`src/rtl/mem_arbiter.sv`:
```
// Two-port (fetch / data) arbiter in front of a single-port synchronous memory.
// Optional fetch starvation guard enabled by defining MEM_ARB_STARVE_GUARD_EN.
module mem_arbiter #(
  parameter int unsigned STARVE_LIMIT = 3
) (
  input  logic       clk,
  input  logic       reset,
  input  logic       if_req,
  input  logic [7:0] if_addr,
  output logic       if_gnt,
  output logic       if_rvalid,
  output logic [7:0] if_rdata,
  input  logic       dm_req,
  input  logic       dm_we,
  input  logic [7:0] dm_addr,
  input  logic [7:0] dm_wdata,
  output logic       dm_gnt,
  output logic       dm_rvalid,
  output logic [7:0] dm_rdata,
  output logic       mem_en,
  output logic       mem_we,
  output logic [7:0] mem_addr,
  output logic [7:0] mem_wdata,
  input  logic [7:0] mem_rdata
);

  if (STARVE_LIMIT < 1 || STARVE_LIMIT > 15) begin : g_bad_limit
    $error("mem_arbiter: STARVE_LIMIT must be in 1..15");
  end

  logic       if_win, dm_win;
  logic       if_gnt_q, if_gnt_d, dm_gnt_q, dm_gnt_d;
  logic       mem_en_q, mem_en_d, mem_we_q, mem_we_d;
  logic [7:0] mem_addr_q, mem_addr_d, mem_wdata_q, mem_wdata_d;
  logic       pend_if_q, pend_if_d, pend_dm_q, pend_dm_d;
  logic       if_rvalid_q, if_rvalid_d, dm_rvalid_q, dm_rvalid_d;
  logic [7:0] if_rdata_q, if_rdata_d, dm_rdata_q, dm_rdata_d;

`ifdef MEM_ARB_STARVE_GUARD_EN
  localparam logic [3:0] LIMIT = STARVE_LIMIT[3:0];
  logic       force_if;
  logic [3:0] starve_cnt_q, starve_cnt_d;
`endif

  always_comb begin
    dm_win = dm_req;
    if_win = if_req & ~dm_req;
`ifdef MEM_ARB_STARVE_GUARD_EN
    // Once fetch has lost LIMIT edges in a row it takes this edge unconditionally.
    force_if     = if_req && (starve_cnt_q == LIMIT);
    dm_win       = dm_req & ~force_if;
    if_win       = if_req & ~dm_win;
    starve_cnt_d = starve_cnt_q;
    if (!if_req || if_win)
      starve_cnt_d = '0;
    else if (dm_win)
      starve_cnt_d = starve_cnt_q + 4'd1;
`endif
  end

  always_comb begin
    if_gnt_d    = if_win;
    dm_gnt_d    = dm_win;
    mem_en_d    = if_win | dm_win;
    mem_we_d    = dm_win & dm_we;
    mem_addr_d  = mem_addr_q;
    mem_wdata_d = mem_wdata_q;
    if (dm_win) begin
      mem_addr_d  = dm_addr;
      mem_wdata_d = dm_wdata;
    end else if (if_win) begin
      mem_addr_d  = if_addr;
    end
    // Owner tag rides one stage behind the grant; memory data arrives during that stage.
    pend_if_d   = if_gnt_q;
    pend_dm_d   = dm_gnt_q & ~mem_we_q;
    if_rvalid_d = pend_if_q;
    dm_rvalid_d = pend_dm_q;
    if_rdata_d  = pend_if_q ? mem_rdata : if_rdata_q;
    dm_rdata_d  = pend_dm_q ? mem_rdata : dm_rdata_q;
  end

  always_ff @(posedge clk or negedge reset) begin
    if (!reset) begin
      if_gnt_q    <= 1'b0;
      dm_gnt_q    <= 1'b0;
      mem_en_q    <= 1'b0;
      mem_we_q    <= 1'b0;
      mem_addr_q  <= '0;
      mem_wdata_q <= '0;
      pend_if_q   <= 1'b0;
      pend_dm_q   <= 1'b0;
      if_rvalid_q <= 1'b0;
      dm_rvalid_q <= 1'b0;
      if_rdata_q  <= '0;
      dm_rdata_q  <= '0;
`ifdef MEM_ARB_STARVE_GUARD_EN
      starve_cnt_q <= '0;
`endif
    end else begin
      if_gnt_q    <= if_gnt_d;
      dm_gnt_q    <= dm_gnt_d;
      mem_en_q    <= mem_en_d;
      mem_we_q    <= mem_we_d;
      mem_addr_q  <= mem_addr_d;
      mem_wdata_q <= mem_wdata_d;
      pend_if_q   <= pend_if_d;
      pend_dm_q   <= pend_dm_d;
      if_rvalid_q <= if_rvalid_d;
      dm_rvalid_q <= dm_rvalid_d;
      if_rdata_q  <= if_rdata_d;
      dm_rdata_q  <= dm_rdata_d;
`ifdef MEM_ARB_STARVE_GUARD_EN
      starve_cnt_q <= starve_cnt_d;
`endif
    end
  end

  assign if_gnt    = if_gnt_q;
  assign dm_gnt    = dm_gnt_q;
  assign mem_en    = mem_en_q;
  assign mem_we    = mem_we_q;
  assign mem_addr  = mem_addr_q;
  assign mem_wdata = mem_wdata_q;
  assign if_rvalid = if_rvalid_q;
  assign dm_rvalid = dm_rvalid_q;
  assign if_rdata  = if_rdata_q;
  assign dm_rdata  = dm_rdata_q;

endmodule

```
`config.mk`:
```
export PLATFORM = ihp-sg13g2
export DESIGN_NAME = mem_arbiter
export DESIGN_NICKNAME = d
export VERILOG_FILES = /design/src/rtl/mem_arbiter.sv
export SDC_FILE = /design/constraint.sdc
export NUM_CORES = 1
export LEC_CHECK = 0
export ABC_AREA = 1
export BUFFER_PORTS_ARGS = -buffer_cell sg13g2_buf_2
export CORE_MARGIN = 25
export CORE_UTILIZATION = 51
export DETAILED_ROUTE_END_ITERATION = 10
export PLACE_DENSITY = 0.88
export RECOVER_POWER = 100
export SLEW_MARGIN = 20
export SYNTH_ARGS = -nofsm -noshare
export SYNTH_HDL_FRONTEND = slang
export SYNTH_SLANG_ARGS = --single-unit
```
`constraint.sdc`:
```
create_clock -name clk -period 1 [get_ports clk]
set_input_delay 0.1 -clock clk [delete_from_list [all_inputs] [get_ports clk]]
set_output_delay 0.1 -clock clk [all_outputs]
set_load 0.005 [all_outputs]
```
`ihp-sg13g2_excerpts/config.mk`:
```
# Some lines of ihp-sg13g2/config.mk
# The design's config.mk overrides what is set with ?=.
export DONT_USE_CELLS += \
sg13g2_lgcp_1 \
sg13g2_sighold \
sg13g2_slgcp_1 \
sg13g2_dfrbp_2
export IO_PLACER_V ?= Metal2
export IO_PLACER_H ?= Metal3
export CORE_MARGIN ?= 17.5
export PLACE_DENSITY ?= 0.65
export MIN_ROUTING_LAYER    ?= Metal2
export MAX_ROUTING_LAYER    ?= Metal5
```
`ihp-sg13g2_excerpts/tech.lef`:
```
# Some lines of ihp-sg13g2/lef/sg13g2_tech.lef
LAYER Metal1
  TYPE ROUTING ;
  DIRECTION HORIZONTAL ;
  PITCH 0.42 ;
  WIDTH 0.16 ;
END Metal1
LAYER Metal2
  TYPE ROUTING ;
  DIRECTION VERTICAL ;
  PITCH 0.48 ;
  WIDTH 0.20 ;
END Metal2
LAYER Metal3
  TYPE ROUTING ;
  DIRECTION HORIZONTAL ;
  PITCH 0.42 ;
  WIDTH 0.20 ;
END Metal3
LAYER Metal4
  TYPE ROUTING ;
  DIRECTION VERTICAL ;
  PITCH 0.48 ;
  WIDTH 0.20 ;
END Metal4
LAYER Metal5
  TYPE ROUTING ;
  DIRECTION HORIZONTAL ;
  PITCH 0.42 ;
  WIDTH 0.20 ;
END Metal5
# Some lines of ihp-sg13g2/lef/sg13g2_stdcell.lef
SITE CoreSite
  CLASS CORE ;
  SIZE 0.48 BY 3.78 ;
END CoreSite
```
`ihp-sg13g2_excerpts/setRC.tcl`:
```
# Some lines of ihp-sg13g2/setRC.tcl
# Resistance in kohm and capacitance in pF, per um of wire. Final timing uses extracted values instead.
set_layer_rc -layer Metal2 -resistance 2.53519E-03 -capacitance 1.69121E-04
set_layer_rc -layer Metal3 -resistance 1.54329E-03 -capacitance 1.82832E-04
set_layer_rc -layer Metal4 -resistance 6.31424E-04 -capacitance 1.66454E-04
set_layer_rc -layer Metal5 -resistance 6.84051E-04 -capacitance 8.57431E-05
set_wire_rc -signal -resistance 2.07259E-03 -capacitance 1.73072E-04
set_wire_rc -clock -resistance 2.48603E-03 -capacitance 1.44812E-04
```
`ihp-sg13g2_excerpts/cells.lib`:
```
/* An excerpt, not the whole library; the values are those that the flow read. Cells: for some kinds
   of gate, the type with the most total area after synthesis (run 1). It also covers part of the
   worst setup path after synthesis (run 1). Delay tables are given for some arcs of that path, cut
   to the rows and columns near its slews and loads. Where several tables fit an arc's edges, the
   slowest sets its delay; tables that set no delay on this path are left out. Further tables are
   examples, with their first few index points only. Everything else is left out. */
/* ihp-sg13g2/lib/sg13g2_stdcell_typ_1p20V_25C.lib */
library (sg13g2_stdcell_typ_1p20V_25C) {
  delay_model : table_lookup;
  capacitive_load_unit (1,pf);
  leakage_power_unit : "1pW";
  time_unit : "1ns";
  voltage_unit : "1V";
  input_threshold_pct_fall : 50;
  input_threshold_pct_rise : 50;
  nom_temperature : 25;
  nom_voltage : 1.2;
  output_threshold_pct_fall : 50;
  output_threshold_pct_rise : 50;
  slew_lower_threshold_pct_fall : 20;
  slew_lower_threshold_pct_rise : 20;
  slew_upper_threshold_pct_fall : 80;
  slew_upper_threshold_pct_rise : 80;
  operating_conditions (sg13g2_stdcell_typ_1p20V_25C) {
    process : 1;
    temperature : 25;
    voltage : 1.2;
  }
  lu_table_template (TIMING_DELAY_7x7ds1) {
    variable_1 : input_net_transition;
    variable_2 : total_output_net_capacitance;
  }
  power_lut_template (passive_POWER_7x1ds1) {
    variable_1 : input_transition_time;
  }
  cell (sg13g2_buf_2) {
    area : 9.072;
    pin (X) {
      direction : "output";
      function : "A";
      timing () {
        related_pin : "A";
        timing_sense : positive_unate;
        timing_type : combinational;
        cell_rise (TIMING_DELAY_7x7ds1) {
          index_1 ("0.0186, 0.0966");
          index_2 ("0.001, 0.0468, 0.078");
          values ( \
            "0.0560683, 0.126202, 0.169967", \
            "0.0935084, 0.164723, 0.20844" \
          );
        }
      }
    }
    pin (A) {
      direction : "input";
      capacitance : 0.00261926;
    }
  }
  cell (sg13g2_dfrbpq_1) {
    area : 48.9888;
    cell_leakage_power : 510.516;
    pin (Q) {
      direction : "output";
      function : "IQ";
      timing () {
        related_pin : "CLK";
        timing_sense : non_unate;
        timing_type : rising_edge;
        cell_rise (TIMING_DELAY_7x7ds1) {
          index_1 ("0.0186, 0.0966");
          index_2 ("0.001, 0.0234");
          values ( \
            "0.156312, 0.221556", \
            "0.193883, 0.259702" \
          );
        }
      }
    }
    pin (CLK) {
      direction : "input";
      capacitance : 0.00276968;
      internal_power () {
        rise_power (passive_POWER_7x1ds1) {
          index_1 ("0.0186, 0.0966, 0.174");
          values ( \
            "0.0110468, 0.0106605, 0.0106869" \
          );
        }
      }
    }
    pin (D) {
      direction : "input";
      capacitance : 0.00141962;
    }
    pin (RESET_B) {
      direction : "input";
      capacitance : 0.00508666;
    }
    ff (IQ,IQN) {
      clear : "RESET_B'";
      clocked_on : "CLK";
      next_state : "D";
    }
  }
  cell (sg13g2_mux2_1) {
    area : 18.144;
    cell_leakage_power : 246.339;
    pin (X) {
      direction : "output";
      function : "(!S*A0)+(S*A1)";
      timing () {
        related_pin : "S";
        timing_sense : negative_unate;
        timing_type : combinational;
        when : "(A0 * !A1)";
        cell_fall (TIMING_DELAY_7x7ds1) {
          index_1 ("0.0186, 0.0966");
          index_2 ("0.001, 0.0234, 0.039");
          values ( \
            "0.138607, 0.204684, 0.240811", \
            "0.171992, 0.237997, 0.274246" \
          );
        }
      }
    }
    pin (A0) {
      direction : "input";
      capacitance : 0.00278055;
    }
    pin (A1) {
      direction : "input";
      capacitance : 0.00288461;
    }
    pin (S) {
      direction : "input";
      capacitance : 0.00505031;
    }
  }
  cell (sg13g2_nand3_1) {
    area : 9.072;
    cell_leakage_power : 87.1848;
    pin (Y) {
      direction : "output";
      function : "!(A*B*C)";
    }
    pin (A) {
      direction : "input";
      capacitance : 0.00287977;
    }
    pin (B) {
      direction : "input";
      capacitance : 0.00300949;
    }
    pin (C) {
      direction : "input";
      capacitance : 0.00297917;
    }
  }
}
```
[After elaboration in Yosys (flattened, before gate mapping)]
Index checks and enable logic that the tools add are counted.
Word-level totals
  output and inout bits: 38
  logic and storage cells: 21
  input bits: 37
  register bits after elaboration: 40
Operators by class
  bitwise operators: 6
  reduce and logical (&&, ||, !) cells: 1
  mux-type cells: 2
Operators by type and width (number)
  $mux W8: 2
  $and A1 B1 Y1: 3
  $not A1 Y1: 2
  $reduce_bool A2 Y1: 1
  $or A1 B1 Y1: 1

[Depth between registers and ports, before layout]
Gate-level depths: netlist (run 1).
  word-level depth: 4
  depth in mapped cells: 4

[Worst setup path before layout (run 1)]
OpenSTA, ideal clock, no wires.
  path type: register to register
  start: reg pend_dm_q (netlist: dm_rvalid_d)
  end: reg dm_rdata_q[0] (netlist: dm_rdata[0])
  slack: 0.428 ns
  setup time: 0.122 ns
  buffers on the path: 1
  cell stages (with the launch flop): 3
  arrival time: 0.450 ns
  period minus slack after synthesis: 0.572 ns
  data required time: 0.878 ns
  cell sequence: dfrbpq_1 > buf_2 > mux2_1
RTL lines
  start: declaration: RTL line 35  | logic pend_if_q, pend_if_d, pend_dm_q, pend_dm_d;
  start signal: assignment: RTL line 108  | pend_dm_q <= pend_dm_d;
  end signal: assignment: RTL line 112  | dm_rdata_q <= dm_rdata_d;
  end: declaration: RTL line 37  | logic [7:0] if_rdata_q, if_rdata_d, dm_rdata_q, dm_rdata_d;
No word-level cell between the ends.

[Use of the excerpt's cells after synthesis (run 1)]
Instances and area
  dfrbpq_1: number 40, area of all instances 1959.6 um2
  mux2_1: number 24, area of all instances 435.5 um2
  nand3_1: number 16, area of all instances 145.2 um2
  buf_2: number 2, area of all instances 18.1 um2
  other types (8): number 26, area of all instances 254.0 um2
  total: number 108, area of all instances 2812.3 um2

[Cell delays on the worst setup path before layout (run 1)]
OpenSTA, ideal clock, no wires.
Launch
  path type: register to register
  launch clock arrival: 0.0000 ns
Arcs
  dfrbpq_1: timing arc CLK -> Q, transitions rise -> rise, input slew 0.0000 ns, fanout 2, output load 0.0041 pF, arc delay 0.1563 ns, output arrival 0.1563 ns
  buf_2: timing arc A -> X, transitions rise -> rise, input slew 0.0290 ns, fanout 8, output load 0.0408 pF, arc delay 0.1221 ns, output arrival 0.2784 ns
  mux2_1: timing arc S -> X, transitions rise -> fall, input slew 0.0925 ns, fanout 1, output load 0.0014 pF, arc delay 0.1715 ns, output arrival 0.4498 ns
At the end point
  arrival time: 0.4498 ns
  data required time: 0.8783 ns
  slack: 0.4285 ns

==> flow_metrics.env, run 1 <==
export IMPL_seqPwrFrac=0.712
export IMPL_layout_commonest_cell="buf_1"
export IMPL_htreeDepth=3
export IMPL_syn_nets=145
export IMPL_hp_class="in2reg"
export IMPL_ys_ff_latch=40
export IMPL_wl_metal2_mm=2.82
export IMPL_r2r_slack_ns=0.28
export IMPL_synth_mux_area_frac=0.155
export IMPL_drive_above_1_share=0.218
export IMPL_dieHeight_um=124
export IMPL_drc=0
export IMPL_dr_pass1_iters=4
export IMPL_ctsHoldBuffers=0
export IMPL_dieArea_um2=15400
export IMPL_crit_path_end_kind="asynchronous set/reset pin"
export IMPL_grt_pass1_vias=1212
export IMPL_cts_buffers=9
export IMPL_gp_congestion=0.577
export IMPL_synth_compound_area_frac=0
export IMPL_slew_headroom=0.912
export IMPL_vias=1084
export IMPL_worstReg2RegEnd="if_rdata[0]$_DFFE_PN0P_"
export IMPL_grt_antenna_before_repair=0
export IMPL_synth_seq_area_share=0.697
export IMPL_viasPerCell=5.50
export IMPL_p_sw_uw=515
export IMPL_grtUsageTotal=0.0548
export IMPL_cts_tree="done"
export IMPL_cts_clk_slew_worst_paths_ns=0.04
export IMPL_grt_pass1_wl_mm=8.93
export IMPL_yosysWarnings=1
export IMPL_area_growth_pct=25.0
export IMPL_fin_tns_setup_ns=0
export IMPL_grt_ovfl_total=0
export IMPL_hold_path_end="mem_we$_DFF_PN0_"
export IMPL_port_buffers=74
export IMPL_cts_setup_buffers=0
export IMPL_p_leak_uw=0.130
export IMPL_synth_top_cell_area_share=0.697
export IMPL_ctsResizeCount=0
export IMPL_core_area_um2=5270
export IMPL_clock_sinks=40
export IMPL_clk_latency_ns=0.22
export IMPL_clkPwrFrac=0.196
export IMPL_wl_mm=5.93
export IMPL_final_cell_mix="buf_1, dfrbpq_1, buf_2, mux2_1, nand2_1"
export IMPL_max_cap_violations=0
export IMPL_ant_nets=0
export IMPL_reg2reg_depth=2
export IMPL_setup_violations_final=0
export IMPL_swShare=0.155
export IMPL_syn_area_um2=2810
export IMPL_netlist_instances=108
export IMPL_rows=19
export IMPL_combPwrFrac=0.091
export IMPL_p_per_area_nw_per_um2=949
export IMPL_hold_depth=3
export IMPL_synth_xor_area_frac=0
export IMPL_yosys_area_top_type="dfrbpq_1"
export IMPL_cp_data_arrival_time_ns=0.77
export IMPL_synth_distinct_cells=12
export IMPL_grt_start_max_net_pins=9
export IMPL_p_int_uw=2820
export IMPL_diodes=0
export IMPL_cp_max_fo=8
export IMPL_dr_wl_metal3_mm=3.09
export IMPL_metal4_length_um=26
export IMPL_finalCriticalPeriod_ns=0.728
export IMPL_initial_core_util=0.533
export IMPL_hold_viol_final=0
export IMPL_nets=236
export IMPL_hpwl_mm=5.06
export IMPL_max_vdd_ir_drop_mv=4.87
export IMPL_drv_slew=0
export IMPL_wl_per_cell_um=30.1
export IMPL_required_ns=1.04
export IMPL_hold_start="dm_we"
export IMPL_nWellTaps=0
export IMPL_die_w_um=124
export IMPL_first_iter_violations=21
export IMPL_worst_slew_pin_slew_ns=0.221
export IMPL_cp_startpoint="reset"
export IMPL_outcome="completed"
export IMPL_dp_cells=188
export IMPL_synthSimpleGateAreaFrac=0.106
export IMPL_skew_ns=0.00399
export IMPL_root_buffer="buf_4"
export IMPL_worstSetupStartpointType="input port"
export IMPL_synth_comb_area_leader="multiplexers"
export IMPL_timing_rr_start="if_rvalid_d$_DFF_PN0_"
export IMPL_clk_path_buf_depth=2
export IMPL_rsz0062_at_grt="no"
export IMPL_final_cells=197
export IMPL_crit_type="in2async"
export IMPL_fmax_mhz=1370
export IMPL_synth_area_top_cells="dfrbpq_1, mux2_1, nand3_1"
export IMPL_avgSynthCellArea_um2=26.0
export IMPL_ios=75
export IMPL_finalCritPeriodShare=0.728
export IMPL_drv_fanout=0
kinds of logic (layout without fill, tap and decap cells):
group / after synthesis / in the layout
mux: 24 / 24
flops: 40 / 40
simple gates: 36 / 36
buf+inv: 8 / 97
Yosys cell counts:
cell type   n
dfrbpq_1   40
mux2_1     24
inv_1       2
buf_16      1
nor2b_1     2
buf_4       1
inv_2       1
nand2_1    17
buf_8       1
nand3_1    16
buf_2       2
nor2_2      1
flip-flops by register name, summed over array words and instances (netlist names), 8 cells and up:
signal,cells
dm_rdata,8
if_rdata,8
mem_addr,8
mem_wdata,8
area by class of cell:
cell class                      count  area [µm²]
Sequential cell                    40        1960
Timing Repair Buffer               85         679
Inverter                            3        16.3
Fill cell                         268        1760
Clock buffer                        9         131
Multi-Input combinational cell     60         729
routing by layer:
metal | part of all wire | vias up | global-route usage
Metal1 | - | 576 | -
Metal2 | 0.48 | 502 | 0.123
Metal3 | 0.52 | 6 | 0.0981
Metal4 | 0.0044 | 0 | 0
Metal5 | 0 | - | 0
worst max-delay path, cell delays in order:
cell and delay, ns:
buf_1 0.17, buf_1 0.24, buf_1 0.26
how the worst max path moves through the flow:
| stage | end | slack [ns] | cells after the start |
|---|---|---|---|
| floorplan | dm_rdata[0]$_DFFE_PN0P_ | 0.43 | 2 |
| global placement | mem_wdata[7]$_DFFE_PN0P_ | 0.30 | 3 |
| detailed placement | mem_wdata[6]$_DFFE_PN0P_ | 0.27 | 3 |
| CTS | dm_rdata[4]$_DFFE_PN0P_ | 0.29 | 2 |
| global route | mem_we$_DFF_PN0_ | 0.21 | 3 |
| finish | mem_we$_DFF_PN0_ | 0.27 | 3 |
power by group through the flow:
stage	clock (µW)	sequential, µW	combinational, µW
after floorplan	0	2390	130
after global placement	0	2390	342
after detailed placement	0	2400	351
after CTS	670	2380	352
after global routing	726	2390	341
final	655	2380	305
metrics by stage:
step                      hold WS, ns   util  cell area (µm²)  total power, µW  setup slack (ns)
after floorplan                 0.132      -             2810             2520             0.428
after CTS                      0.0294  0.686             3620             3400             0.289
after global routing           0.0261  0.666             3510             3450             0.206
after detailed placement        0.204  0.662             3490             2750             0.266
final                          0.0344  0.666             3510             3340             0.272
after global placement          0.198  0.662             3490             2740             0.296
Note: power is estimated with default switching activity, not from simulation.
==> run 2: changes to the inputs <==
--- a/config.mk
+++ b/config.mk
@@ -8,9 +8,9 @@
 export ABC_AREA = 1
 export BUFFER_PORTS_ARGS = -buffer_cell sg13g2_buf_2
 export CORE_MARGIN = 25
-export CORE_UTILIZATION = 51
+export CORE_UTILIZATION = 47
 export DETAILED_ROUTE_END_ITERATION = 10
-export PLACE_DENSITY = 0.88
+export PLACE_DENSITY = 0.82
 export RECOVER_POWER = 100
 export SLEW_MARGIN = 20
 export SYNTH_ARGS = -nofsm -noshare
==> constraint.sdc (replaced) <==
create_clock -name clk -period 0.8 [get_ports clk]
set_input_delay 0.08 -clock clk [delete_from_list [all_inputs] [get_ports clk]]
set_output_delay 0.08 -clock clk [all_outputs]
set_load 0.005 [all_outputs]
==> run 2 against run 1 <==
  * Routed wire length is 3.8% higher
  * Core utilization is 5.5 points lower
  * Non-clock buffer count is 2 higher
  * Cell count is 1.0% higher
  * Via count is 3.1% higher
  * Final area is 1.0% higher
  * Register-to-register slack worse by 0.12 ns
  * First-iteration DRC count is 14% higher
  * Critical path depth stayed put
  * Critical path type unchanged
==> flow_metrics.env, run 2 (synthesized netlist as in run 1, its figures left out) <==
export IMPL_worstReg2RegEnd="dm_rdata[2]$_DFFE_PN0P_"
export IMPL_hold_start="dm_wdata[1]"
export IMPL_outcome="completed"
export IMPL_initial_core_util=0.484
export IMPL_dr_wl_metal3_mm=3.21
export IMPL_cts_setup_buffers=0
export IMPL_wl_metal2_mm=2.88
export IMPL_hold_depth=2
export IMPL_fillers=302
export IMPL_crit_cells=3
export IMPL_nWellTaps=0
export IMPL_path_cells="buf_1, buf_1, buf_1"
export IMPL_fin_area_um2=3550
export IMPL_metal4_length_um=65
export IMPL_clk_latency_ns=0.22
export IMPL_ant_nets=0
export IMPL_viasPerCell=5.62
export IMPL_drive_above_1_share=0.226
export IMPL_worst_slew_pin_slew_ns=0.219
export IMPL_path_common_cell="buf_1"
export IMPL_crit_family="buffers and inverters"
export IMPL_rows=20
export IMPL_hpwl_mm=5.17
export IMPL_slowest_stage="buf_1"
export IMPL_required_ns=0.84
export IMPL_drv_slew=0
export IMPL_r2r_slack_ns=0.16
export IMPL_gp_congestion=0.618
export IMPL_root_buffer="buf_4"
export IMPL_drv_fanout=0
export IMPL_max_cap_violations=0
export IMPL_first_iter_violations=24
export IMPL_drc=0
export IMPL_grt_antenna_before_repair=0
export IMPL_dieArea_um2=16200
export IMPL_ios=75
export IMPL_area_growth_pct=26.3
export IMPL_worstSetupStartpointType="input port"
export IMPL_cts_clk_slew_worst_paths_ns=0.04
export IMPL_slew_headroom=0.913
export IMPL_multiInputGateArea_um2=729
export IMPL_layout_area_seq_um2=1960
export IMPL_port_buffers=74
export IMPL_grt_ovfl_total=0
export IMPL_nets=238
export IMPL_wl_per_cell_um=30.9
export IMPL_dieHeight_um=127
export IMPL_p_per_area_nw_per_um2=1180
export IMPL_cts_buffers=9
export IMPL_skew_ns=0.00189
export IMPL_setup_violations_final=0
export IMPL_diodes=0
export IMPL_clock_sinks=40
export IMPL_max_stage_delay_ns=0.25
export IMPL_rsz0062_at_grt="no"
export IMPL_hold_path_end="mem_wdata[1]$_DFFE_PN0P_"
export IMPL_max_vdd_ir_drop_mv=5.06
export IMPL_timing_rr_start="dm_rvalid_d$_DFF_PN0_"
export IMPL_die_w_um=127
export IMPL_finalCriticalPeriod_ns=0.668
export IMPL_grt_start_max_net_pins=9
export IMPL_vias=1118
export IMPL_clk_path_buf_depth=2
export IMPL_hp_class="in2reg"
export IMPL_finalCritPeriodShare=0.835
export IMPL_crit_path_end_kind="asynchronous set/reset pin"
export IMPL_grt_pass1_vias=1211
export IMPL_cp_data_arrival_time_ns=0.71
export IMPL_grtUsageTotal=0.0553
export IMPL_hold_viol_final=0
export IMPL_wl_mm=6.16
export IMPL_postPlaceCellArea_um2=3500
export IMPL_layout_commonest_cell="buf_1"
export IMPL_crit_buf_inv=3
export IMPL_grt_pass1_wl_mm=9.00
export IMPL_dr_pass1_iters=4
export IMPL_final_util=0.612
export IMPL_fmax_mhz=1500
export IMPL_crit_type="in2async"
export IMPL_p_leak_uw=0.163
export IMPL_htreeDepth=3
export IMPL_cts_tree="done"
export IMPL_fin_tns_setup_ns=0
export IMPL_final_cell_mix="buf_1, dfrbpq_1, buf_2, mux2_1, nand2_1"
export IMPL_reg2reg_depth=2
export IMPL_core_area_um2=5810
export IMPL_cp_max_fo=8
## run 2: changes by cell type in the layout (fill, tap and decap cells not counted), sizes merged
cell,previous run,this run
dlygate4sd3,0,2
## run 2: what timing repair did
action,CTS,global route
gates resized for setup,0,0
endpoints found under the hold margin,1,1
hold buffers,1,1
setup endpoints to repair,0,0
## run 2: how the worst max path moves through the flow
stage / start / end / slack [ns]
floorplan: dm_rvalid_d$_DFF_PN0_ / dm_rdata[0]$_DFFE_PN0P_ / 0.23
global route: reset / if_rdata[5]$_DFFE_PN0P_ / 0.08
global placement: if_rvalid_d$_DFF_PN0_ / if_rdata[0]$_DFFE_PN0P_ / 0.18
detailed placement: dm_req / mem_addr[7]$_DFFE_PN0P_ / 0.14
finish: reset / if_rdata[6]$_DFFE_PN0P_ / 0.13
CTS: dm_rvalid_d$_DFF_PN0_ / dm_rdata[5]$_DFFE_PN0P_ / 0.16
## run 2: power breakdown
group	switching [µW]	total, µW	internal, µW
sequential	63.8	2960	2900
clock	413	825	411
combinational	175	393	218
total	652	4180	3530
## run 2: stage by stage
stage | hold WS, ns | instances | total power (µW) | setup WS [ns]
global route | 0.0262 | 199 | 4340 | 0.0752
floorplan | 0.112 | 108 | 3150 | 0.228
CTS | 0.00273 | 198 | 4270 | 0.159
global placement | 0.193 | 188 | 3420 | 0.183
detailed placement | 0.195 | 188 | 3450 | 0.141
finish | 0.0451 | 199 | 4180 | 0.132
## run 2: final cells by class
type / instances / share of cell area
sequential: 40 / 0.552
multi-input combinational: 60 / 0.205
timing repair buffer: 87 / 0.201
clock buffer: 9 / 0.0368
inverter: 3 / 0.00511
## run 2: routing by layer
metal / up-vias / part of all wire / track usage
Metal3: 12 / 0.52 / 0.0957
Metal5: - / 0 / 0
Metal2: 523 / 0.47 / 0.129
Metal1: 583 / - / -
Metal4: 0 / 0.011 / 0
==> run 3: changes to the inputs <==
--- a/config.mk
+++ b/config.mk
@@ -5,7 +5,7 @@
 export SDC_FILE = /design/constraint.sdc
 export NUM_CORES = 1
 export LEC_CHECK = 0
-export ABC_AREA = 1
+export ABC_AREA = 0
 export BUFFER_PORTS_ARGS = -buffer_cell sg13g2_buf_2
 export CORE_MARGIN = 25
 export CORE_UTILIZATION = 47
==> run 3 against run 2 <==
  * Worst setup slack improved by 0.015 ns
  * First-iteration DRC count rose by 38%
  * Global-route usage fell by 0.40 points
  * Largest cell class unchanged
  * Total power rose by 0.20%
  * Synthesized cell count fell by 18%
  * Register-to-register slack barely moved
  * Cell count fell by 10%
  * Count of clock-buffer cells in the layout did not move
==> flow_metrics.env, run 3 <==
export IMPL_htreeDepth=3
export IMPL_first_iter_violations=33
export IMPL_synth_xor_area_frac=0
export IMPL_max_vdd_ir_drop_mv=5.24
export IMPL_diodes=0
export IMPL_setup_violations_final=0
export IMPL_finalCriticalPeriod_ns=0.654
export IMPL_worstSetupStartpointType="register"
export IMPL_timing_rr_start="dm_rvalid_d$_DFF_PN0_"
export IMPL_clk_latency_ns=0.22
export IMPL_synth_seq_area_share=0.691
export IMPL_crit_path_end_kind="register"
export IMPL_top_layer_used="Metal4"
export IMPL_hold_start="dm_we"
export IMPL_metal4_length_um=3
export IMPL_yosys_top_cells_count="dfrbpq_1, mux2_1, buf_2, buf_8, nor2b_1"
export IMPL_outcome="completed"
export IMPL_p_per_area_nw_per_um2=1180
export IMPL_total_power_uw=4190
export IMPL_yosys_area_top_type="dfrbpq_1"
export IMPL_worst_slew_pin_slew_ns=0.216
export IMPL_avgSynthCellArea_um2=31.8
export IMPL_nets=218
export IMPL_clock_sinks=40
export IMPL_layout_commonest_cell="buf_1"
export IMPL_r2r_slack_ns=0.15
export IMPL_hpwl_mm=5.07
export IMPL_cp_max_fo=7
export IMPL_max_stage_delay_ns=0.21
export IMPL_gp_congestion=0.559
export IMPL_synth_distinct_cells=8
export IMPL_synth_mux_area_frac=0.256
export IMPL_viasPerCell=5.52
export IMPL_ctsHoldBuffers=0
export IMPL_final_cell_mix="buf_1, mux2_1, dfrbpq_1, buf_2, buf_4"
export IMPL_grt_ovfl_total=0
export IMPL_hold_depth=2
export IMPL_initial_core_util=0.488
export IMPL_skew_ns=0.00213
export IMPL_slew_headroom=0.914
export IMPL_ios=75
export IMPL_dr_pass1_iters=4
export IMPL_cts_buffers=9
export IMPL_drc=0
export IMPL_hold_path_end="mem_we$_DFF_PN0_"
export IMPL_final_cells=179
export IMPL_ant_nets=0
export IMPL_ctsResizeCount=0
export IMPL_area_growth_pct=25.6
export IMPL_required_ns=0.90
export IMPL_drv_fanout=0
export IMPL_port_buffers=74
export IMPL_crit_buf_inv=1
export IMPL_cp_data_arrival_time_ns=0.75
export IMPL_synth_area_top_cells="dfrbpq_1, mux2_1, buf_8"
export IMPL_cts_tree="done"
export IMPL_ys_ff_latch=40
export IMPL_path_cells="buf_2, mux2_1"
export IMPL_worst_slack_ns=0.146
export IMPL_dp_cells=170
export IMPL_netlist_instances=89
export IMPL_yosysWarnings=1
export IMPL_synth_top_cell_area_share=0.691
export IMPL_vias=988
export IMPL_dieHeight_um=128
export IMPL_core_area_um2=5810
export IMPL_hp_class="in2reg"
export IMPL_crit_family="flip-flops"
export IMPL_slowest_stage="dfrbpq_1"
export IMPL_wl_mm=5.92
export IMPL_fmax_mhz=1530
export IMPL_rsz0062_at_grt="no"
export IMPL_worstReg2RegEnd="dm_rdata[1]$_DFFE_PN0P_"
export IMPL_wl_metal2_mm=2.99
export IMPL_root_buffer="buf_4"
export IMPL_hold_viol_final=0
export IMPL_fin_tns_setup_ns=0
export IMPL_grt_start_max_net_pins=9
export IMPL_grtUsageTotal=0.0513
export IMPL_dieArea_um2=16300
export IMPL_syn_area_um2=2830
export IMPL_reg2reg_depth=2
export IMPL_grt_pass1_vias=1179
export IMPL_max_cap_violations=0
export IMPL_die_w_um=128
export IMPL_synth_comb_area_leader="multiplexers"
export IMPL_grt_antenna_before_repair=0
export IMPL_dr_wl_metal3_mm=2.93
export IMPL_p_leak_uw=0.166
export IMPL_clk_path_buf_depth=2
export IMPL_drv_slew=0
export IMPL_place_ws_ns=0.118
export IMPL_wl_per_cell_um=33.1
export IMPL_syn_nets=126
export IMPL_cts_clk_slew_worst_paths_ns=0.04
export IMPL_synth_top_flop_cell="dfrbpq_1"
export IMPL_rows=20
export IMPL_synthSimpleGateAreaFrac=0.0134
export IMPL_nWellTaps=0
export IMPL_drive_above_1_share=0.263
export IMPL_synth_compound_area_frac=0
export IMPL_cts_setup_buffers=0
export IMPL_grt_pass1_wl_mm=8.56
export IMPL_crit_type="reg2reg"
export IMPL_finalCritPeriodShare=0.817
run 3: per-stage QoR:
step                 util  cell area (µm²)  hold WS [ns]
floorplan               -             2830         0.112
global placement    0.607             3530         0.194
detailed placement  0.607             3530         0.195
CTS                 0.630             3660        0.0117
global route        0.613             3560       0.00721
finish              0.613             3560        0.0175
run 3: worst max path at each step:
stage                                      from                        to  slack [ns]  cells after the start
after floorplan           dm_rvalid_d$_DFF_PN0_   dm_rdata[0]$_DFFE_PN0P_        0.23                      2
after detailed placement                 dm_req   mem_addr[4]$_DFFE_PN0P_        0.12                      3
final                     dm_rvalid_d$_DFF_PN0_   dm_rdata[1]$_DFFE_PN0P_        0.15                      2
after global placement                   dm_req  mem_wdata[6]$_DFFE_PN0P_        0.16                      3
after CTS                 dm_rvalid_d$_DFF_PN0_   dm_rdata[1]$_DFFE_PN0P_        0.14                      2
after global routing      dm_rvalid_d$_DFF_PN0_   dm_rdata[1]$_DFFE_PN0P_        0.12                      2
run 3: logic make-up (layout without fill, tap and decap cells):
family	after synthesis	count (layout)
muxes	40	40
DFF	40	40
buffers and inverters	5	95
and+or+nand+nor	4	4
run 3: worst register-to-register path: stages (launching register included):
cell and delay [ns]:
dfrbpq_1 0.21, buf_2 0.15, mux2_1 0.18
run 3: layout make-up:
class	instances	area, µm²
Multi-Input combinational cell	44	764
Timing Repair Buffer	86	706
Sequential cell	40	1960
Fill cell	291	2250
Clock buffer	9	131
run 3: power by group:
| part | switching, µW | internal (µW) |
|---|---|---|
| clock network | 389 | 411 |
| registers | 64.7 | 2900 |
| logic | 172 | 253 |
run 3: routing by layer:
layer	global-route usage	vias up
Metal1	-	529
Metal4	0	0
Metal2	0.117	457
Metal5	0	-
Metal3	0.0907	2
